`config.mk`:
```
export PLATFORM = asap7
export DESIGN_NAME = ofdm_cp_remover
export DESIGN_NICKNAME = d
export VERILOG_FILES = /design/src/rtl/ofdm_cp_remover.sv
export SDC_FILE = /design/constraint.sdc
export NUM_CORES = 1
export LEC_CHECK = 0
export ABC_AREA = 1
export BUFFER_PORTS_ARGS = -buffer_cell BUFx2_ASAP7_75t_R
export CAP_MARGIN = 40
export CORE_MARGIN = 3
export CORE_UTILIZATION = 50
export CORNER = TC
export CTS_CLUSTER_DIAMETER = 25
export DETAILED_ROUTE_END_ITERATION = 7
export PLACE_DENSITY = 0.76
export SYNTH_ARGS = -nofsm -noshare
export SYNTH_HDL_FRONTEND = slang
export SYNTH_SLANG_ARGS = --single-unit
```
`constraint.sdc`:
```
# times in ps, capacitances in fF
create_clock -name CLK_I -period 561 [get_ports CLK_I]
set_input_delay 56.1 -clock CLK_I [delete_from_list [all_inputs] [get_ports CLK_I]]
set_output_delay 56.1 -clock CLK_I [all_outputs]
set_load 1 [all_outputs]
```
`src/rtl/ofdm_cp_remover.sv`:
```
// Strips the cyclic prefix from each received OFDM symbol and forwards the
// NFFT body samples, tagged with start-of-symbol and symbol index, to the FFT.
module ofdm_cp_remover #(
    parameter int unsigned NFFT = 256,
    parameter int unsigned NCP  = 32,
    parameter int unsigned SCW  = 8
) (
    input  logic            CLK_I,
    input  logic            RST_I,
    input  logic [31:0]     DAT_I,
    input  logic            CYC_I,
    input  logic            STB_I,
    input  logic            WE_I,
    output logic            ACK_O,
    output logic [31:0]     DAT_O,
    output logic            CYC_O,
    output logic            STB_O,
    output logic            WE_O,
    input  logic            ACK_I,
    output logic            SOS_O,
    output logic [SCW-1:0]  SYM_CNT_O,
    output logic            ERR_O
);

    localparam int unsigned SYM_LEN = NFFT + NCP;
    localparam int unsigned CW      = $clog2(SYM_LEN);

    logic [CW-1:0]  samp_cnt;
    logic [CW-1:0]  samp_cnt_nxt;
    logic [CW-1:0]  cur_cnt;
    logic [SCW-1:0] sym_cnt;
    logic [SCW-1:0] sym_cnt_nxt;
    logic [SCW-1:0] cur_sym;
    logic           icyc;

    logic           out_halt;
    logic           ena;
    logic           frame_start;
    logic           frame_end;
    logic           is_body;
    logic           is_last;

    logic [31:0]    dat_nxt;
    logic           stb_nxt;
    logic           sos_nxt;
    logic [SCW-1:0] sym_out_nxt;
    logic           cyc_nxt;
    logic           err_nxt;

    assign WE_O = STB_O;

    // Handshake, frame edges and next-state computation
    always_comb begin
        out_halt    = STB_O & ~ACK_I;
        ena         = CYC_I & STB_I & WE_I;
        ACK_O       = ena & ~out_halt;
        frame_start = CYC_I & ~icyc;
        frame_end   = ~CYC_I & icyc;

        // A transfer in the frame-start cycle is sample 0 of symbol 0
        cur_cnt     = frame_start ? '0 : samp_cnt;
        cur_sym     = frame_start ? '0 : sym_cnt;
        is_body     = ACK_O & (cur_cnt >= CW'(NCP));
        is_last     = (cur_cnt == CW'(SYM_LEN - 1));

        samp_cnt_nxt = cur_cnt;
        sym_cnt_nxt  = cur_sym;
        err_nxt      = frame_start ? 1'b0 : ERR_O;
        cyc_nxt      = CYC_O;
        dat_nxt      = DAT_O;
        stb_nxt      = STB_O;
        sos_nxt      = SOS_O;
        sym_out_nxt  = SYM_CNT_O;

        if (ACK_O) begin
            if (is_last) begin
                samp_cnt_nxt = '0;
                sym_cnt_nxt  = cur_sym + SCW'(1);
            end else begin
                samp_cnt_nxt = cur_cnt + CW'(1);
            end
        end

        // Frame closed mid-symbol: flag it, already-forwarded body stays sent
        if (frame_end && (samp_cnt != '0)) begin
            err_nxt      = 1'b1;
            samp_cnt_nxt = '0;
        end

        if (frame_start) begin
            cyc_nxt = 1'b1;
        end else if (!CYC_I && !STB_O) begin
            cyc_nxt = 1'b0;
        end

        if (!out_halt) begin
            stb_nxt     = is_body;
            sos_nxt     = is_body & (cur_cnt == CW'(NCP));
            sym_out_nxt = cur_sym;
            if (is_body) begin
                dat_nxt = DAT_I;
            end
        end
    end

    // State and output registers
    always_ff @(posedge CLK_I or negedge RST_I) begin
        if (!RST_I) begin
            samp_cnt  <= '0;
            sym_cnt   <= '0;
            icyc      <= 1'b0;
            DAT_O     <= '0;
            STB_O     <= 1'b0;
            CYC_O     <= 1'b0;
            SOS_O     <= 1'b0;
            SYM_CNT_O <= '0;
            ERR_O     <= 1'b0;
        end else begin
            samp_cnt  <= samp_cnt_nxt;
            sym_cnt   <= sym_cnt_nxt;
            icyc      <= CYC_I;
            DAT_O     <= dat_nxt;
            STB_O     <= stb_nxt;
            CYC_O     <= cyc_nxt;
            SOS_O     <= sos_nxt;
            SYM_CNT_O <= sym_out_nxt;
            ERR_O     <= err_nxt;
        end
    end

endmodule

```
`asap7_excerpts/config.mk`:
```
# Some lines of asap7/config.mk
# The design's config.mk overrides what is set with ?=.
export DONT_USE_CELLS          = *x1p*_ASAP7* *xp*_ASAP7*
export DONT_USE_CELLS          += SDF* ICG*
export MIN_ROUTING_LAYER       ?= M2
export MIN_CLK_ROUTING_LAYER   ?= M4
export MAX_ROUTING_LAYER       ?= M7
```
`asap7_excerpts/tech.lef`:
```
# Some lines of asap7/lef/asap7_tech_1x_201209.lef
LAYER M1
  TYPE ROUTING ;
  DIRECTION VERTICAL ;
  PITCH 0.036 ;
  WIDTH 0.018 ;
END M1
LAYER M2
  TYPE ROUTING ;
  DIRECTION HORIZONTAL ;
  WIDTH 0.018 ;
  PITCH 0.045 0.036 ;
END M2
LAYER M3
  TYPE ROUTING ;
  DIRECTION VERTICAL ;
  PITCH 0.036 ;
  WIDTH 0.018 ;
END M3
LAYER M4
  TYPE ROUTING ;
  DIRECTION HORIZONTAL ;
  PITCH 0.048 ;
  WIDTH 0.024 ;
END M4
LAYER M5
  TYPE ROUTING ;
  DIRECTION VERTICAL ;
  PITCH 0.048 ;
  WIDTH 0.024 ;
END M5
LAYER M6
  TYPE ROUTING ;
  DIRECTION HORIZONTAL ;
  PITCH 0.064 ;
  WIDTH 0.032 ;
END M6
LAYER M7
  TYPE ROUTING ;
  DIRECTION VERTICAL ;
  PITCH 0.064 ;
  WIDTH 0.032 ;
  TYPE ROUTING ;
  DIRECTION VERTICAL ;
END M7
# Some lines of asap7/lef/asap7sc7p5t_28_R_1x_220121a.lef
SITE asap7sc7p5t
  CLASS CORE ;
  SIZE 0.054 BY 0.270 ;
END asap7sc7p5t
```
`asap7_excerpts/setRC.tcl`:
```
# Some lines of asap7/setRC.tcl
# kohm/um and fF/um, for estimates until the routed wires are extracted.
set_layer_rc -layer M2 -resistance 4.62311E-02 -capacitance 1.84542E-01
set_layer_rc -layer M3 -resistance 3.63251E-02 -capacitance 1.53955E-01
set_layer_rc -layer M4 -resistance 2.03083E-02 -capacitance 1.89434E-01
set_layer_rc -layer M5 -resistance 1.93005E-02 -capacitance 1.71593E-01
set_layer_rc -layer M6 -resistance 1.18619E-02 -capacitance 1.76146E-01
set_layer_rc -layer M7 -resistance 1.25311E-02 -capacitance 1.47030E-01
set_wire_rc -signal -resistance 3.23151E-02 -capacitance 1.73323E-01
set_wire_rc -clock -resistance 5.13971E-02 -capacitance 1.44549E-01
```
`asap7_excerpts/cells.lib`:
```
/* Excerpt of the cell library that the flow read, with its values unchanged. It holds, for a
   selection of cell families, the type with the most total area after synthesis of the first run.
   It also covers part of the worst setup path after synthesis of the first run. Some of that path's
   arcs have their delay table, with only the index points near the path's slews and loads. Further
   tables are examples, with their first few index points only. All files have the units and
   conditions of the first. Everything else is left out. */
/* asap7/lib/NLDM/asap7sc7p5t_AO_RVT_TT_nldm_211120.lib.gz */
library (asap7sc7p5t_AO_RVT_TT_nldm_211120) {
  delay_model : table_lookup;
  capacitive_load_unit (1,ff);
  leakage_power_unit : "1pW";
  time_unit : "1ps";
  voltage_unit : "1V";
  nom_temperature : 25;
  nom_voltage : 0.7;
  operating_conditions (PVT_0P7V_25C) {
    process : 1;
    temperature : 25;
    voltage : 0.7;
  }
  cell (AO21x1_ASAP7_75t_R) {
    area : 0.08748;
    leakage_power () {
      value : 121.333;
    }
    pin (Y) {
      direction : output;
      function : "(A1 * A2) + (B)";
      max_capacitance : 46.08;
    }
    pin (A1) {
      direction : input;
      capacitance : 0.556025;
      rise_capacitance : 0.556025;
      fall_capacitance : 0.547479;
    }
    pin (A2) {
      direction : input;
      capacitance : 0.57002;
      rise_capacitance : 0.57002;
      fall_capacitance : 0.56961;
    }
    pin (B) {
      direction : input;
      capacitance : 0.570737;
      rise_capacitance : 0.56451;
      fall_capacitance : 0.570737;
    }
  }
}
/* asap7/lib/NLDM/asap7sc7p5t_INVBUF_RVT_TT_nldm_220122.lib.gz */
library (asap7sc7p5t_INVBUF_RVT_TT_nldm_211120) {
  lu_table_template (delay_template_7x7_x1) {
    variable_1 : input_net_transition;
    variable_2 : total_output_net_capacitance;
  }
  cell (BUFx3_ASAP7_75t_R) {
    area : 0.08748;
    pin (Y) {
      direction : output;
      function : "A";
      max_capacitance : 92.16;
      timing () {
        related_pin : "A";
        timing_sense : positive_unate;
        timing_type : combinational;
        cell_rise (delay_template_7x7_x1) {
          index_1 ("10, 20");
          index_2 ("5.76, 11.52, 23.04");
          values ( \
            "23.7218, 31.6066, 46.9681", \
            "26.961, 34.7612, 50.1283" \
          );
        }
      }
    }
    pin (A) {
      direction : input;
      capacitance : 0.62959;
      rise_capacitance : 0.62959;
      fall_capacitance : 0.629566;
    }
  }
  cell (INVx1_ASAP7_75t_R) {
    area : 0.04374;
    leakage_power () {
      value : 51.1588;
    }
    pin (Y) {
      direction : output;
      function : "!A";
      max_capacitance : 46.08;
    }
    pin (A) {
      direction : input;
      capacitance : 0.619928;
      rise_capacitance : 0.619928;
      fall_capacitance : 0.619647;
    }
  }
  cell (INVx2_ASAP7_75t_R) {
    area : 0.05832;
    pin (Y) {
      direction : output;
      function : "!A";
      max_capacitance : 92.16;
      timing () {
        related_pin : "A";
        timing_sense : negative_unate;
        timing_type : combinational;
        cell_rise (delay_template_7x7_x1) {
          index_1 ("20, 40");
          index_2 ("1.44, 2.88, 5.76");
          values ( \
            "11.0707, 14.8192, 20.7805", \
            "14.8689, 20.0835, 27.8112" \
          );
        }
      }
    }
    pin (A) {
      direction : input;
      capacitance : 1.19281;
      rise_capacitance : 1.19281;
      fall_capacitance : 1.19161;
    }
  }
}
/* asap7/lib/NLDM/asap7sc7p5t_OA_RVT_TT_nldm_211120.lib.gz */
library (asap7sc7p5t_OA_RVT_TT_nldm_211120) {
  lu_table_template (delay_template_7x7_x1) {
    variable_1 : input_net_transition;
    variable_2 : total_output_net_capacitance;
  }
  cell (OAI21x1_ASAP7_75t_R) {
    area : 0.11664;
    pin (Y) {
      direction : output;
      function : "(!A1 * !A2) + (!B)";
      max_capacitance : 46.08;
      timing () {
        related_pin : "A2";
        timing_sense : negative_unate;
        timing_type : combinational;
        cell_fall (delay_template_7x7_x1) {
          index_1 ("10, 20");
          index_2 ("2.88, 5.76");
          values ( \
            "15.4091, 23.6117", \
            "17.8524, 26.0543" \
          );
        }
      }
    }
    pin (A1) {
      direction : input;
      capacitance : 1.1124;
      rise_capacitance : 1.1124;
      fall_capacitance : 1.09705;
    }
    pin (A2) {
      direction : input;
      capacitance : 0.952497;
      rise_capacitance : 0.952497;
      fall_capacitance : 0.952422;
    }
    pin (B) {
      direction : input;
      capacitance : 1.25069;
      rise_capacitance : 1.24855;
      fall_capacitance : 1.25069;
    }
  }
}
/* asap7/lib/NLDM/asap7sc7p5t_SEQ_RVT_TT_nldm_220123.lib */
library (asap7sc7p5t_SEQ_RVT_TT_nldm_220123) {
  lu_table_template (delay_template_7x7) {
    variable_1 : input_net_transition;
    variable_2 : total_output_net_capacitance;
  }
  power_lut_template (passive_power_template_7x1) {
    variable_1 : input_transition_time;
  }
  cell (DFFASRHQNx1_ASAP7_75t_R) {
    area : 0.37908;
    leakage_power () {
      value : 288.555;
    }
    pin (QN) {
      direction : output;
      function : "IQN";
      max_capacitance : 46.08;
      timing () {
        related_pin : "CLK";
        timing_sense : non_unate;
        timing_type : rising_edge;
        cell_rise (delay_template_7x7) {
          index_1 ("5, 10");
          index_2 ("0.72, 1.44, 2.88");
          values ( \
            "51.286, 56.4726, 65.0016", \
            "53.0107, 58.1956, 66.7304" \
          );
        }
      }
    }
    pin (CLK) {
      direction : input;
      capacitance : 0.462899;
      rise_capacitance : 0.462899;
      fall_capacitance : 0.461096;
      internal_power () {
        when : "(!D * !RESETN * !SETN * !QN)";
        rise_power (passive_power_template_7x1) {
          index_1 ("5, 10");
          values ( \
            "0.267014, 0.264108" \
          );
        }
      }
    }
    pin (D) {
      direction : input;
      capacitance : 0.561679;
      rise_capacitance : 0.561679;
      fall_capacitance : 0.558755;
    }
    pin (RESETN) {
      direction : input;
      capacitance : 0.73979;
      rise_capacitance : 0.73979;
      fall_capacitance : 0.737324;
    }
    pin (SETN) {
      direction : input;
      capacitance : 1.07945;
      rise_capacitance : 1.07724;
      fall_capacitance : 1.07945;
    }
    ff (IQN,IQNN) {
      clear : "!SETN";
      clocked_on : "CLK";
      next_state : "!D";
      preset : "!RESETN";
    }
  }
}
/* asap7/lib/NLDM/asap7sc7p5t_SIMPLE_RVT_TT_nldm_211120.lib.gz */
library (asap7sc7p5t_SIMPLE_RVT_TT_nldm_211120) {
  lu_table_template (delay_template_7x7_x1) {
    variable_1 : input_net_transition;
    variable_2 : total_output_net_capacitance;
  }
  power_lut_template (power_template_7x7_x1) {
    variable_1 : input_transition_time;
    variable_2 : total_output_net_capacitance;
  }
  cell (NAND2x2_ASAP7_75t_R) {
    area : 0.1458;
    pin (Y) {
      direction : output;
      function : "(!A) + (!B)";
      max_capacitance : 92.16;
      timing () {
        related_pin : "A";
        timing_sense : negative_unate;
        timing_type : combinational;
        cell_rise (delay_template_7x7_x1) {
          index_1 ("20, 40, 80, 160");
          index_2 ("2.88, 5.76");
          values ( \
            "18.69, 24.5359", \
            "25.2834, 32.0861", \
            "34.6813, 43.8463", \
            "47.9293, 60.3941" \
          );
        }
      }
    }
    pin (A) {
      direction : input;
      capacitance : 1.92205;
      rise_capacitance : 1.92205;
      fall_capacitance : 1.84754;
    }
    pin (B) {
      direction : input;
      capacitance : 2.03952;
      rise_capacitance : 2.03814;
      fall_capacitance : 2.03952;
    }
  }
  cell (NOR2x1_ASAP7_75t_R) {
    area : 0.08748;
    leakage_power () {
      value : 82.0628;
    }
    pin (Y) {
      direction : output;
      function : "(!A * !B)";
      max_capacitance : 46.08;
      internal_power () {
        related_pin : "B";
        rise_power (power_template_7x7_x1) {
          index_1 ("5, 10, 20");
          index_2 ("0.72, 1.44, 2.88");
          values ( \
            "0.228081, 0.232551, 0.235763", \
            "0.22085, 0.227728, 0.229636", \
            "0.215885, 0.21955, 0.223622" \
          );
        }
      }
    }
    pin (A) {
      direction : input;
      capacitance : 1.00136;
      rise_capacitance : 0.963743;
      fall_capacitance : 1.00136;
    }
    pin (B) {
      direction : input;
      capacitance : 1.01718;
      rise_capacitance : 1.01718;
      fall_capacitance : 1.01471;
    }
  }
}
```
## Word-level counts from Yosys, hierarchy flattened

Index checks and enable logic that the tools add are counted.
W data, S select, Z words.

- Register bits: 62
- Bits of input ports: 38
- Output and inout bits: 46
- Logic and storage cells: 45

- Add/sub/neg operators: 2
- $lt $le $gt $ge: 1
- Eq/ne operators: 2
- Mux-type cells: 11
- Bitwise operators: 12
- Reductions and logical operators: 8

Operators by type and width:

| kind | number |
|---|---|
| $mux W9 | 4 |
| $mux W8 | 3 |
| $add A9 B1 Y9 const B | 1 |
| $eq A9 B6 Y1 const B | 1 |
| $eq A9 B9 Y1 const B | 1 |
| $ge A9 B6 Y1 const B | 1 |
| $reduce_bool A9 Y1 | 1 |
| $add A8 B1 Y8 const B | 1 |
| $and A1 B1 Y1 | 8 |
| $mux W1 | 4 |
| $not A1 Y1 | 4 |
| $reduce_bool A2 Y1 | 2 |
| $logic_and A1 B1 Y1 | 2 |
| $logic_not A1 Y1 | 2 |
| $reduce_and A2 Y1 | 1 |

## Depth between registers and ports, before layout

Gate-level depths: netlist of the first run.

- Depth after elaboration: 7
- Depth in mapped cells: 8
- Mapped depth without buffers: 8

## Least setup slack after synthesis of the first run

No wires, ideal clock.

- Kind: register to register
- Start: reg icyc
- End: reg samp_cnt[5]
- Setup time: 27.9 ps
- Arrival: 225.3 ps
- Data required time: 533.1 ps
- Setup slack: 307.7 ps
- Stages on the path, launching flop included: 8
- Path buffers: 1
- Period minus slack after synthesis: 253.3 ps
- Cells stage by stage: DFFASRHQNx1 > BUFx3 > AOI211x1 > NAND2x2 > NOR2x2 > INVx2 > OAI21x1 > AOI211x1

- Longest elaborated chain between the ends: 7
- Elaborated cells on any way between the ends: 10
- Classes of those cells: add/sub: 1; eq/ne: 1; mux: 4; bitwise: 3; reduce/logical: 1

Ends and longest elaborated chain:

| element | line | RTL |
|---|---|---|
| start: declaration | 34 | `logic icyc;` |
| start signal: assignment | 111 | `icyc <= 1'b0;` |
| start signal: assignment | 121 | `icyc <= CYC_I;` |
| $not A1 Y1 | 57 | `frame_start = CYC_I & ~icyc;` |
| $and A1 B1 Y1 | 57 |  |
| $mux W9 | 61 | `cur_cnt = frame_start ? '0 : samp_cnt;` |
| $add A9 B1 Y9 / $eq A9 B9 Y1 (equally long branches) | 80, 64 |  |
| $mux W9 | 76 | `if (is_last) begin` |
| $mux W9 | 75 | `if (ACK_O) begin` |
| $mux W9 * | 85 | `if (frame_end && (samp_cnt != '0)) begin` |
| net samp_cnt_nxt[5] | 29 | `logic [CW-1:0] samp_cnt_nxt;` |
| end signal: assignment | 119 | `samp_cnt <= samp_cnt_nxt;` |
| end: declaration | 28 | `logic [CW-1:0] samp_cnt;` |

The timed path passes the listed nets; every way through them passes the cells marked *.
A chain may end at the register's enable or synchronous reset.

## Worst setup path after layout of the first run

- Start: reg icyc
- End: reg DAT_O[8]

- Longest elaborated chain between the ends: 6

Ends and longest elaborated chain:

| element | line | RTL |
|---|---|---|
| $not A1 Y1 | 57 |  |
| $and A1 B1 Y1 | 57 |  |
| $mux W9 | 61 |  |
| $ge A9 B6 Y1 | 63 | `is_body = ACK_O & (cur_cnt >= CW'(NCP));` |
| $and A1 B1 Y1 | 63 |  |
| $reduce_and A2 Y1 (no line) | n/a |  |
| end signal: assignment | 122 | `DAT_O <= dat_nxt;` |
| end: declaration | 15 | `output logic [31:0] DAT_O,` |

Every way passes these cells.

## The excerpt's cells in the synthesized netlist of the first run

Cells by type:

| cell | number | area of all instances (um2) |
|---|---|---|
| DFFASRHQNx1 | 62 | 23.503 |
| NOR2x1 | 48 | 4.199 |
| INVx1 | 73 | 3.193 |
| AO21x1 | 25 | 2.187 |
| OAI21x1 | 6 | 0.700 |
| BUFx3 | 5 | 0.437 |
| NAND2x2 | 1 | 0.146 |
| INVx2 | 1 | 0.058 |
| other types (24) | 112 | 12.553 |
| all cells | 333 | 46.977 |

## Worst setup path after synthesis of the first run, arc by arc

No wires, ideal clock.

- Kind: register to register
- Launch clock arrival: 0.0 ps

Arc by arc:

| cell | timing arc | edges | input transition (ps) | fanout | load capacitance (fF) | arc delay (ps) | output arrival (ps) |
|---|---|---|---|---|---|---|---|
| DFFASRHQNx1 | CLK to QN | rise to rise | 0.0 | 1 | 0.63 | 48.9 | 48.9 |
| BUFx3 | A to Y | rise to rise | 18.2 | 7 | 6.67 | 27.6 | 76.5 |
| AOI211x1 | A2 to Y | rise to fall | 23.7 | 4 | 4.54 | 42.9 | 119.4 |
| NAND2x2 | A to Y | fall to rise | 67.5 | 3 | 3.22 | 32.7 | 152.2 |
| NOR2x2 | B to Y | rise to fall | 34.6 | 5 | 4.64 | 22.2 | 174.4 |
| INVx2 | A to Y | fall to rise | 26.4 | 2 | 1.50 | 12.5 | 186.9 |
| OAI21x1 | A2 to Y | rise to fall | 13.7 | 4 | 4.15 | 19.9 | 206.8 |
| AOI211x1 | B to Y | fall to rise | 36.9 | 1 | 0.56 | 18.5 | 225.3 |

- Arrival: 225.3 ps
- Data required time: 533.1 ps
- Setup slack: 307.7 ps

==> results of run 1 <==
## layout make-up
class	count	area share [%]
Timing Repair Buffer	86	11.3
Multi-Input combinational cell	183	31.8
Clock buffer	15	2.73
Tie cell	62	4.65
Tap cell	70	3.50
Inverter	74	5.58
Sequential cell	62	40.3
Clock inverter	1	0.150
## sequential cells by signal (all words and copies together), names as in the netlist
signal,flops
CYC_O,1
DAT_O,32
ERR_O,1
SOS_O,1
STB_O,1
SYM_CNT_O,8
icyc,1
samp_cnt,9
sym_cnt,8
## through the flow
step	total power, W	cells	hold WS [ps]	cell area, um^2	utilization [%]
2_1_floorplan	0.000112	394	34.9	49.6	-
4_1_cts	0.000214	553	6.82	58.3	63.8
3_5_place_dp	0.000122	537	72.6	56.6	62.0
3_3_place_gp	0.000121	536	69.9	56.3	61.6
6_report	0.000213	553	8.73	58.3	63.8
5_1_grt	0.000221	553	1.29	58.3	63.8
## report_power, final
part	internal [W]	switching, W
clock	0.0000484	0.0000458
combinational	0.00000852	0.0000130
sequential	0.0000954	0.00000151
## per-layer routing
metal | track usage, % | vias to the layer above | part of all wire [%] | wire length (um)
M3 | 7.94 | 187 | 40 | 408
M2 | 10.9 | 1709 | 38 | 387
M7 | 0 | - | 0 | 0
M5 | 2.63 | 0 | 8.2 | 83
M6 | 0 | 0 | 0 | 0
M4 | 3.10 | 42 | 13 | 134
M1 | - | 1237 | - | -
## layout by cell type (no fill, tap or decap), types with 2 or more instances in the layout
cell type	synthesis	final
AND4x1_ASAP7_75t_R	2	2
AO21x1_ASAP7_75t_R	25	25
NOR2x2_ASAP7_75t_R	2	2
OR2x2_ASAP7_75t_R	2	2
NAND3x1_ASAP7_75t_R	7	7
AND3x1_ASAP7_75t_R	9	9
OR4x1_ASAP7_75t_R	2	2
XOR2x2_ASAP7_75t_R	4	4
AND2x2_ASAP7_75t_R	20	20
NAND2x1_ASAP7_75t_R	17	17
DFFASRHQNx1_ASAP7_75t_R	62	62
NOR2x1_ASAP7_75t_R	48	48
OA21x2_ASAP7_75t_R	2	2
AOI211x1_ASAP7_75t_R	3	3
OAI21x1_ASAP7_75t_R	6	6
BUFx2_ASAP7_75t_R	4	94
BUFx10_ASAP7_75t_R	0	3
TIEHIx1_ASAP7_75t_R	1	62
AO21x2_ASAP7_75t_R	20	20
AOI21x1_ASAP7_75t_R	6	6
INVx1_ASAP7_75t_R	73	73
## final timing paths
| path | endpoint | depth (start not counted) | start | slack (ps) |
|---|---|---|---|---|
| max | DAT_O[8]$_DFFE_PN0P_ | 5 | icyc$_DFF_PN0_ | 201 |
| min | DAT_O[30]$_DFFE_PN0P_ | 2 | DAT_I[30] | 9 |
| min reg2reg | SYM_CNT_O[1]$_DFFE_PN0N_ | 2 | SYM_CNT_O[1]$_DFFE_PN0N_ | 71 |
| max reg2reg | DAT_O[8]$_DFFE_PN0P_ | 5 | icyc$_DFF_PN0_ | 201 |
| min in group asynchronous | DAT_O[14]$_DFFE_PN0P_ | 2 | RST_I | 19 |
| max in group asynchronous | samp_cnt[4]$_DFF_PN0_ | 3 | RST_I | 460 |
## cells by family (layout without fill, tap and decap cells)
logic type,after synthesis,count (layout),synth area share [%]
simple gates,114,114,23.5
buf+inv,87,176,10.5
compound gates,63,63,13.8
flops,62,62,50.0
xor+xnor,6,6,2.08
other cells,1,62,0.0931
==> implementation parameters, run 1 <==
Parameter                              Value

Status
  Outcome ... complete, no violations

Routing
  Number of DRC violations after detailed-routing iteration 0 ... 68
  Detailed-router iteration count before antenna repair ... 4
  DRT antenna net count ... 0
  Sum of routed wire length over all layers ... approximately 1 mm
  Average via count per standard cell ... between 5 and 6
  Routed wirelength normalized by instance count ... ~1.8 um
  Remaining DRCs ... 0
  Number of vias after detailed routing ... approximately 3200

Logic synthesis
  Synthesis-stage register bit count ... 62
  Post-synthesis instance area ... between 40 and 50 um^2
  Post-synthesis cell type count ... 32
  Post-synthesis area per instance ... approximately 0.14 um^2
  Gate count after technology mapping ... between 300 and 400
  Portion of the post-synthesis area used by sequential elements ... approximately half
  Most area-hungry cell type in the Yosys netlist ... DFFASRHQNx1_ASAP7_75t_R
  Most frequent cells after synthesis ... INVx1_ASAP7_75t_R (73), DFFASRHQNx1_ASAP7_75t_R (62), NOR2x1_ASAP7_75t_R (48)
  Post-synth top flop ... DFFASRHQNx1_ASAP7_75t_R
  Yosys warning count ... 1
  Leading post-synthesis cells by cell area ... DFFASRHQNx1_ASAP7_75t_R (50%), NOR2x1_ASAP7_75t_R (8.9%), INVx1_ASAP7_75t_R (6.8%), AO21x1_ASAP7_75t_R (4.7%), AO21x2_ASAP7_75t_R (4.3%)
  Cell with the most instances after synthesis ... INVx1_ASAP7_75t_R
  Synth async-reset ratio ... 100%
  Top cell type's share of synthesized area ... roughly half

Final layout
  Area of the multi-input gates ... about 19 um^2
  Area of all sequential standard cells ... around 24 um^2
  Fraction of final layout cells sized beyond drive strength 1 ... 32.7%
  ANT cells ... 0
  Layout-stage area growth over the synthesis result ... 24.1%
  Count of filler cells inserted in the layout ... about 520
  Nets ... slightly above 500

Floorplan
  Die Ht ... approximately 16 um
  Die W ... approximately 16 um
  Std-Cell Rows ... 35
  Number of top-level pins ... 84
  Effective utilization at floorplan ... about 51%
  Die area ... ~250 um^2
  Core outline area ... a little over 90 um^2

Timing
  Slew Limit Headroom ... 54.3%
  RSZ-0062 raised after global routing ... no
  Crit path time final ... roughly 360 ps
  TNS Setup ... 0 ps
  Clk_skew ... roughly 5.8 ps
  Crit share post-route ... 64.3%
  Highest achievable clock rate ... 2770 MHz
  Final Max Slew Viols ... 0
  Minimum setup slack in the final design ... 201 ps
  Number of endpoints with negative hold slack in the final report ... 0
  Number of failing setup endpoints in the final timing report ... 0
  Measured slew at the worst slew-check pin ... 146 ps

Worst setup path
  Crit path arrival time ... 417 ps
  Category of the worst setup path launch point ... flop
  Number of buffer and inverter stages on the critical path ... 1
  Critical path fanouts, max ... 65
  Longest individual stage delay on the worst path ... about 93 ps
  Setup CP Type ... flop to flop
  Cell family with the largest share of critical-path delay ... simple AND/OR/NAND/NOR gates
  Required time of the worst setup path ... a little over 600 ps
  Cells along the critical path ... NAND2x1 -> AND3x2 -> BUFx6f -> NOR2x1 -> AO21x2
  Slowest cell on the critical path ... DFFASRHQNx1_ASAP7_75t_R
  Capturing element type of the critical path ... flop

GRT
  Global route overflow ... 0
  Maximum number of pins on one net before global-route repair ... 66
  Total global routing track utilization ... 4.94%
  Global-route wire length before repair ... ~1.6 mm
  Via count of the first global-routing pass ... approximately 2900

Clock tree
  Clock buffers created by TritonCTS ... 9
  Clock buffer depth ... 2
  Clock latency on the worst-skew pair ... ~62 ps
  Clock Sink Count ... 62
  Clock slew at the register clock pins of the worst setup and hold paths ... about 32 ps
  PostCTS Resize Cnt ... 0
  Total setup buffers inserted after CTS ... 0
  Count of hold-fix buffers inserted at cts ... 0
  H-tree depth ... 3
  Clock tree from TritonCTS ... done
  Root buf cell ... BUFx2_ASAP7_75t_R

Pwr
  Static leakage ... about 47 nW
  Power per standard cell area ... between 3000 and 4000 mW/mm^2
  Max IR drop VDD ... roughly 1200 uV

Worst hold path
  Worst hold-check path type ... input pin to flop

Flow run
  Max Cap Viol ... 0

Place
  Quantity of I/O buffers inserted on ports ... 83
  Gp weighted congestion ... approximately 0.51
  Post-place setup slack ... 222 ps
  HPWL after detailed placement ... just over 800 um
Note: power is estimated with default switching activity, not from simulation.
==> run 2: changes to the inputs <==
--- a/config.mk
+++ b/config.mk
@@ -5,15 +5,15 @@
 export SDC_FILE = /design/constraint.sdc
 export NUM_CORES = 1
 export LEC_CHECK = 0
-export ABC_AREA = 1
+export ABC_AREA = 0
 export BUFFER_PORTS_ARGS = -buffer_cell BUFx2_ASAP7_75t_R
 export CAP_MARGIN = 40
 export CORE_MARGIN = 3
-export CORE_UTILIZATION = 50
+export CORE_UTILIZATION = 49
 export CORNER = TC
 export CTS_CLUSTER_DIAMETER = 25
 export DETAILED_ROUTE_END_ITERATION = 7
-export PLACE_DENSITY = 0.76
+export PLACE_DENSITY = 0.77
 export SYNTH_ARGS = -nofsm -noshare
 export SYNTH_HDL_FRONTEND = slang
 export SYNTH_SLANG_ARGS = --single-unit
==> constraint.sdc (replaced) <==
# times in ps, capacitances in fF
create_clock -name CLK_I -period 295 [get_ports CLK_I]
set_input_delay 29.5 -clock CLK_I [delete_from_list [all_inputs] [get_ports CLK_I]]
set_output_delay 29.5 -clock CLK_I [all_outputs]
set_load 1 [all_outputs]
==> run 2 against run 1 <==
The flow now finishes with violations (setup timing). Global-route usage increased by 0.64 points. Worst hold slack got worse by 0.78 ps. First-iteration DRC count rose by 31%. Clock skew grew 0.79 ps. Cell area rose by 9.1%. Critical path depth increased by 1. Routed wire length is 16% higher. Synthesized cell count is 3.6% lower. Sequential share of layout area is 3.4 points lower. Sequential cell count is the same. Via count rose by 17%.
==> implementation parameters, run 2 <==
Parameter                              Value

Logic synthesis
  Cell with the most instances after synthesis ... DFFASRHQNx1_ASAP7_75t_R
  Portion of the post-synthesis area used by sequential elements ... between 50% and 60%
  Most area-hungry cell type in the Yosys netlist ... DFFASRHQNx1_ASAP7_75t_R
  Post-synth top flop ... DFFASRHQNx1_ASAP7_75t_R
  Leading post-synthesis cells by cell area ... DFFASRHQNx1_ASAP7_75t_R (51%), OA21x2_ASAP7_75t_R (7.7%), NAND2x1_ASAP7_75t_R (6.8%), INVx1_ASAP7_75t_R (5.3%), AO21x1_ASAP7_75t_R (3.6%)
  Most frequent cells after synthesis ... DFFASRHQNx1_ASAP7_75t_R (62), INVx1_ASAP7_75t_R (56), NAND2x1_ASAP7_75t_R (36)
  Synth async-reset ratio ... between 90% and 100%
  Post-synthesis area per instance ... about 0.14 um^2
  Yosys warning count ... 1
  Post-synthesis instance area ... ~46 um^2
  Gate count after technology mapping ... 321
  Synthesis-stage register bit count ... 62
  Post-synthesis cell type count ... 31
  Top cell type's share of synthesized area ... between 50 and 60%

Routing
  M2 WL ... between 400 and 500 um
  Average via count per standard cell ... ~6.0
  Number of vias after detailed routing ... roughly 3700
  Detailed-router iteration count before antenna repair ... 3
  Routed wirelength normalized by instance count ... about 1.9 um
  Sum of routed wire length over all layers ... roughly 1.2 mm
  DRT antenna net count ... 0
  Remaining DRCs ... 0
  Number of DRC violations after detailed-routing iteration 0 ... a little under 90
  Detail Route M4 WL ... 145 um
  Total M3 wirelength after detailed routing ... 563 um

Final layout
  Layout-stage area growth over the synthesis result ... 37.5%
  ANT cells ... 0
  Flip-flop count of the largest register after layout ... 32
  Commonest cells after routing, fill and taps aside ... BUFx2_ASAP7_75t_R (161), DFFASRHQNx1_ASAP7_75t_R (62), TIEHIx1_ASAP7_75t_R (62), INVx1_ASAP7_75t_R (56), NAND2x1_ASAP7_75t_R (36)
  Fraction of final layout cells sized beyond drive strength 1 ... 45.4%
  Nets ... 577
  Count of filler cells inserted in the layout ... ~440
  Final Cell Area ... roughly 64 um^2
  Final core utilization ... between 60 and 70%
  Largest reg by FF count ... DAT_O
  Most common cell after layout, fill and taps aside ... BUFx2_ASAP7_75t_R
  Registers with the most flip-flops ... DAT_O: 32 flops, samp_cnt: 9 flops

Pwr
  Power per standard cell area ... a little over 8000 mW/mm^2
  Max IR drop VDD ... 3560 uV
  Static leakage ... between 50 and 60 nW

Clock tree
  Clock buffers created by TritonCTS ... 9
  Root buf cell ... BUFx2_ASAP7_75t_R
  Clock tree from TritonCTS ... done
  Clock slew at the register clock pins of the worst setup and hold paths ... 34 ps
  Clock latency on the worst-skew pair ... around 63 ps
  Clock Sink Count ... 62
  H-tree depth ... 3
  Clock buffer depth ... 2

Place
  Quantity of I/O buffers inserted on ports ... between 80 and 90
  HPWL after detailed placement ... 849 um
  Dpl cell area ... roughly 57 um^2
  Gp weighted congestion ... around 0.53

GRT
  Global-route wire length before repair ... 1.78 mm
  Global route overflow ... 0
  Maximum number of pins on one net before global-route repair ... 66
  Total global routing track utilization ... between 5 and 6%
  Via count of the first global-routing pass ... around 3400

Worst hold path
  Hold Startpoint ... CYC_I
  Worst hold-check path type ... input pin to flop
  Cell depth of the worst hold path ... 2
  Endpoint of the worst hold path ... icyc$_DFF_PN0_

Timing
  RSZ-0062 raised after global routing ... no
  Minimum setup slack in the final design ... -7.52 ps
  Clk_skew ... about 6.6 ps
  Crit path time final ... 303 ps
  Number of endpoints with negative hold slack in the final report ... 0
  Highest achievable clock rate ... 3310 MHz
  Measured slew at the worst slew-check pin ... between 100 and 150 ps
  Crit share post-route ... 103%
  Final Max Slew Viols ... 0
  Final worst hold slack ... approximately 7.9 ps
  Slew Limit Headroom ... between 60% and 70%
  Number of failing setup endpoints in the final timing report ... 21

Worst setup path
  Category of the worst setup path launch point ... flop
  RR Startpoint ... icyc$_DFF_PN0_
  Slowest cell on the critical path ... DFFASRHQNx1_ASAP7_75t_R
  Required time of the worst setup path ... about 340 ps
  Cells along the critical path ... BUFx6f -> AND2x2 -> OR4x1 -> BUFx10 -> NAND2x1 -> OA21x2
  Critical path fanouts, max ... 65
  Number of cells traversed by the worst register-to-register path ... 6
  Setup CP Type ... flop to flop
  Setup slack, reg-to-reg ... -8 ps
  Crit path arrival time ... ~350 ps
  Capturing element type of the critical path ... flop
  Longest individual stage delay on the worst path ... about 70 ps
  Endpoint of the lowest-slack register-to-register path ... DAT_O[6]$_DFFE_PN0P_

Floorplan
  Std-Cell Rows ... 35
  Die W ... between 15 and 20 um
  Number of top-level pins ... 84
  Core outline area ... around 91 um^2
  Die Ht ... 15.7 um
  Effective utilization at floorplan ... between 50% and 60%
  Die area ... between 200 and 250 um^2

Status
  Outcome ... finished, violations left
  Failing checks ... setup timing

Flow run
  Max Cap Viol ... 0
==> run 2: per-stage QoR <==
stage                     TNS [ps]  std cells  setup slack, ps  total power, W
after floorplan                  0        382             21.3        0.000289
after global placement           0        528             13.2        0.000331
after detailed placement         0        528             7.90        0.000333
after global routing             0        614             1.82        0.000539
after CTS                        0        597            0.630        0.000516
final                        -91.9        614            -7.52        0.000518
==> run 2: cell families (layout without fill, tap and decap cells) <==
kind of cell,count (synthesis),after routing,share of synthesized area [%]
AND/OR/NAND/NOR,100,100,20.5
AO/OA/AOI/OAI,76,76,17.6
XOR/XNOR,7,7,2.43
flip-flops,62,62,50.8
buffers and inverters,75,237,8.67
other,1,62,0.0945
==> run 2: what timing repair did <==
item,4_1_cts,5_1_grt
hold endpoints to repair,58,15
setup buffers,0,2
hold buffers,53,15
endpoints found under the setup margin,0,32
resized for setup,0,3
==> run 2: layout make-up <==
cell class | instances | area [um^2] | share of cell area (%)
sequential | 62 | 23.5 | 36.9
multi-input combinational | 183 | 18.8 | 29.5
timing repair buffer | 165 | 12.5 | 19.7
tie | 62 | 2.71 | 4.26
inverter | 56 | 2.45 | 3.85
tap | 70 | 2.04 | 3.21
clock buffer | 13 | 1.34 | 2.11
clock inverter | 3 | 0.277 | 0.435
==> run 2: per-layer routing <==
layer  share of wire (%)  track usage, %
M3                    48            10.6
M2                    35            12.1
M5                   4.5            1.89
M6                     0               0
M7                     0               0
M4                    12            2.66
==> run 2: power breakdown <==
group | switching (W) | leakage, nW | internal [W] | total, W
clock network | 0.0000946 | 1.94 | 0.0000814 | 0.000176
logic | 0.0000538 | 38.1 | 0.0000657 | 0.000120
registers | 0.0000133 | 10.8 | 0.000209 | 0.000223
==> run 2: worst max path at each step <==
stage	slack (ps)	startpoint	cells after the start	endpoint
final	-8	icyc$_DFF_PN0_	6	DAT_O[6]$_DFFE_PN0P_
after floorplan	21	STB_O$_DFFE_PN0N_	5	sym_cnt[2]$_DFF_PN0_
after detailed placement	8	icyc$_DFF_PN0_	6	DAT_O[0]$_DFFE_PN0P_
after global routing	2	STB_O$_DFFE_PN0N_	3	ACK_O
after global placement	13	icyc$_DFF_PN0_	6	DAT_O[6]$_DFFE_PN0P_
after CTS	0.6	icyc$_DFF_PN0_	6	DAT_O[13]$_DFFE_PN0P_
==> run 2: worst max-delay path, delay by kind of cell, from the launching register on <==
kind | cells | cell delay [ps]
buffers and inverters | 2 | 62
AOI/OAI and AO/OA | 1 | 26
and+or+nand+nor | 3 | 93
DFF | 1 | 70
==> run 3: changes to the inputs <==
--- a/config.mk
+++ b/config.mk
@@ -13,7 +13,7 @@
 export CORNER = TC
 export CTS_CLUSTER_DIAMETER = 25
 export DETAILED_ROUTE_END_ITERATION = 7
-export PLACE_DENSITY = 0.77
+export PLACE_DENSITY_LB_ADDON = 0.3
 export SYNTH_ARGS = -nofsm -noshare
 export SYNTH_HDL_FRONTEND = slang
 export SYNTH_SLANG_ARGS = --single-unit
==> run 3 against run 2 <==
The run now ends clean. Critical path depth shrank 1. Sequential power about the same. Register-to-register slack improved by 19 ps. Largest power group unchanged.
==> implementation parameters, run 3 (same netlist as run 2, synthesis figures left out) <==
Parameter                              Value

Status
  Outcome ... complete, no violations

Timing
  Clk_skew ... between 6 and 7 ps
  Final Max Slew Viols ... 0
  TNS Setup ... 0 ps
  Highest achievable clock rate ... approximately 3500 MHz
  Slew Limit Headroom ... around 60%
  Number of failing setup endpoints in the final timing report ... 0
  Crit share post-route ... between 90% and 100%
  Measured slew at the worst slew-check pin ... approximately 130 ps
  Number of endpoints with negative hold slack in the final report ... 0
  Minimum setup slack in the final design ... approximately 11 ps
  Crit path time final ... ~280 ps

Routing
  Number of DRC violations after detailed-routing iteration 0 ... 68
  Number of vias after detailed routing ... between 3000 and 4000
  Sum of routed wire length over all layers ... ~1.2 mm
  Routed wirelength normalized by instance count ... between 1.5 and 2 um
  DRT antenna net count ... 0
  Average via count per standard cell ... approximately 6.0
  Remaining DRCs ... 0
  Detailed-router iteration count before antenna repair ... 2

Floorplan
  Die W ... 15.7 um
  Number of top-level pins ... 84
  Die Ht ... 15.7 um
  Std-Cell Rows ... 35
  Die area ... 247 um^2
  Effective utilization at floorplan ... ~50%
  Core outline area ... ~91 um^2

Pwr
  Power per standard cell area ... between 7000 and 8000 mW/mm^2
  Max IR drop VDD ... 2620 uV
  Static leakage ... roughly 51 nW

Place
  Quantity of I/O buffers inserted on ports ... a little over 80
  HPWL after detailed placement ... roughly 850 um
  Gp weighted congestion ... 0.527
  Post-place setup slack ... 17.8 ps

Clock tree
  Clock buffer depth ... 2
  Clock buffers created by TritonCTS ... 9
  Clock tree from TritonCTS ... done
  Clock latency on the worst-skew pair ... between 60 and 70 ps
  Clock slew at the register clock pins of the worst setup and hold paths ... 35 ps
  PostCTS Resize Cnt ... 0
  H-tree depth ... 3
  Root buf cell ... BUFx2_ASAP7_75t_R
  Clock Sink Count ... 62

Worst setup path
  Required time of the worst setup path ... 339 ps
  Crit path arrival time ... roughly 330 ps
  Setup slack, reg-to-reg ... approximately 11 ps
  Category of the worst setup path launch point ... flop
  Setup CP Type ... flop to flop
  Critical path fanouts, max ... 65
  Capturing element type of the critical path ... flop

Final layout
  Commonest cells after routing, fill and taps aside ... BUFx2_ASAP7_75t_R (162), DFFASRHQNx1_ASAP7_75t_R (62), TIEHIx1_ASAP7_75t_R (62), INVx1_ASAP7_75t_R (56), NAND2x1_ASAP7_75t_R (36)
  Area of the multi-input gates ... around 19 um^2
  Most common cell after layout, fill and taps aside ... BUFx2_ASAP7_75t_R
  Layout-stage area growth over the synthesis result ... 37.8%
  Flip-flop count of the largest register after layout ... 32
  Largest reg by FF count ... DAT_O
  ANT cells ... 0
  Nets ... roughly 580
  Registers with the most flip-flops ... DAT_O: 32 flops, samp_cnt: 9 flops
  Area of all sequential standard cells ... 23.5 um^2
  Count of filler cells inserted in the layout ... slightly below 500
  Fraction of final layout cells sized beyond drive strength 1 ... around 46%

GRT
  Global-route wire length before repair ... 1.79 mm
  Via count of the first global-routing pass ... approximately 3500
  Total global routing track utilization ... 5.57%
  Global route overflow ... 0
  Maximum number of pins on one net before global-route repair ... 66

Worst hold path
  Worst hold-check path type ... input pin to async pin

Flow run
  Max Cap Viol ... 0
## run 3: cell type report
class / count / share of cell area [%]
Clock inverter: 6 / 0.869
Multi-Input combinational cell: 183 / 29.4
Sequential cell: 62 / 36.9
Clock buffer: 10 / 1.30
Inverter: 56 / 3.84
Tap cell: 70 / 3.20
Tie cell: 62 / 4.26
Timing Repair Buffer: 172 / 20.3
## run 3: power breakdown
part,internal (W),total (W),switching (W),leakage [nW]
Clock,0.0000523,0.000153,0.000101,1.52
Combinational,0.0000656,0.000119,0.0000536,38.8
Sequential,0.000209,0.000223,0.0000141,10.8
Total,0.000327,0.000495,0.000168,51.1
## run 3: what timing repair did
item	CTS	global route
setup buffers	0	5
hold endpoints to repair	64	11
hold buffers	59	11
setup endpoints to repair	0	23
## run 3: through the flow
| step | hold WS, ps | cell area, um^2 | cells | power, W | utilization (%) |
|---|---|---|---|---|---|
| finish | 7.78 | 63.7 | 621 | 0.000495 | 69.8 |
| CTS | 0.182 | 62.5 | 605 | 0.000494 | 68.4 |
| global route | 7.39 | 63.7 | 621 | 0.000513 | 69.8 |
| detailed placement | 48.6 | 56.8 | 530 | 0.000332 | 62.2 |
| floorplan | 8.34 | 48.9 | 382 | 0.000289 | - |
| global placement | 48.0 | 56.8 | 530 | 0.000331 | 62.2 |
## run 3: final timing paths
| check | from | endpoint | depth (start not counted) |
|---|---|---|---|
| setup reg to reg | STB_O$_DFFE_PN0N_ | DAT_O[8]$_DFFE_PN0P_ | 5 |
| hold reg to reg | sym_cnt[6]$_DFF_PN0_ | SYM_CNT_O[6]$_DFFE_PN0N_ | 1 |
| min in group CLK_I | ACK_I | SYM_CNT_O[5]$_DFFE_PN0N_ | 4 |
| hold / removal | RST_I | DAT_O[11]$_DFFE_PN0P_ | 3 |
| setup / recovery | STB_O$_DFFE_PN0N_ | DAT_O[8]$_DFFE_PN0P_ | 5 |
| max in group asynchronous | RST_I | DAT_O[13]$_DFFE_PN0P_ | 4 |
## run 3: per-layer routing
layer	global-route usage, %	vias to the layer above	wire [um]
M1	-	1434	-
M2	11.7	1983	430
M3	10.9	260	569
M4	2.18	51	126
M5	2.44	0	72
M6	0	0	0
M7	0	-	0
## run 3: critical path, stage by stage (launching register included)
cell                     delay (ps)
DFFASRHQNx1_ASAP7_75t_R          76
NOR2x1_ASAP7_75t_R               32
OR4x1_ASAP7_75t_R                43
BUFx6f_ASAP7_75t_R               41
NAND2x1_ASAP7_75t_R              26
OA21x2_ASAP7_75t_R               26
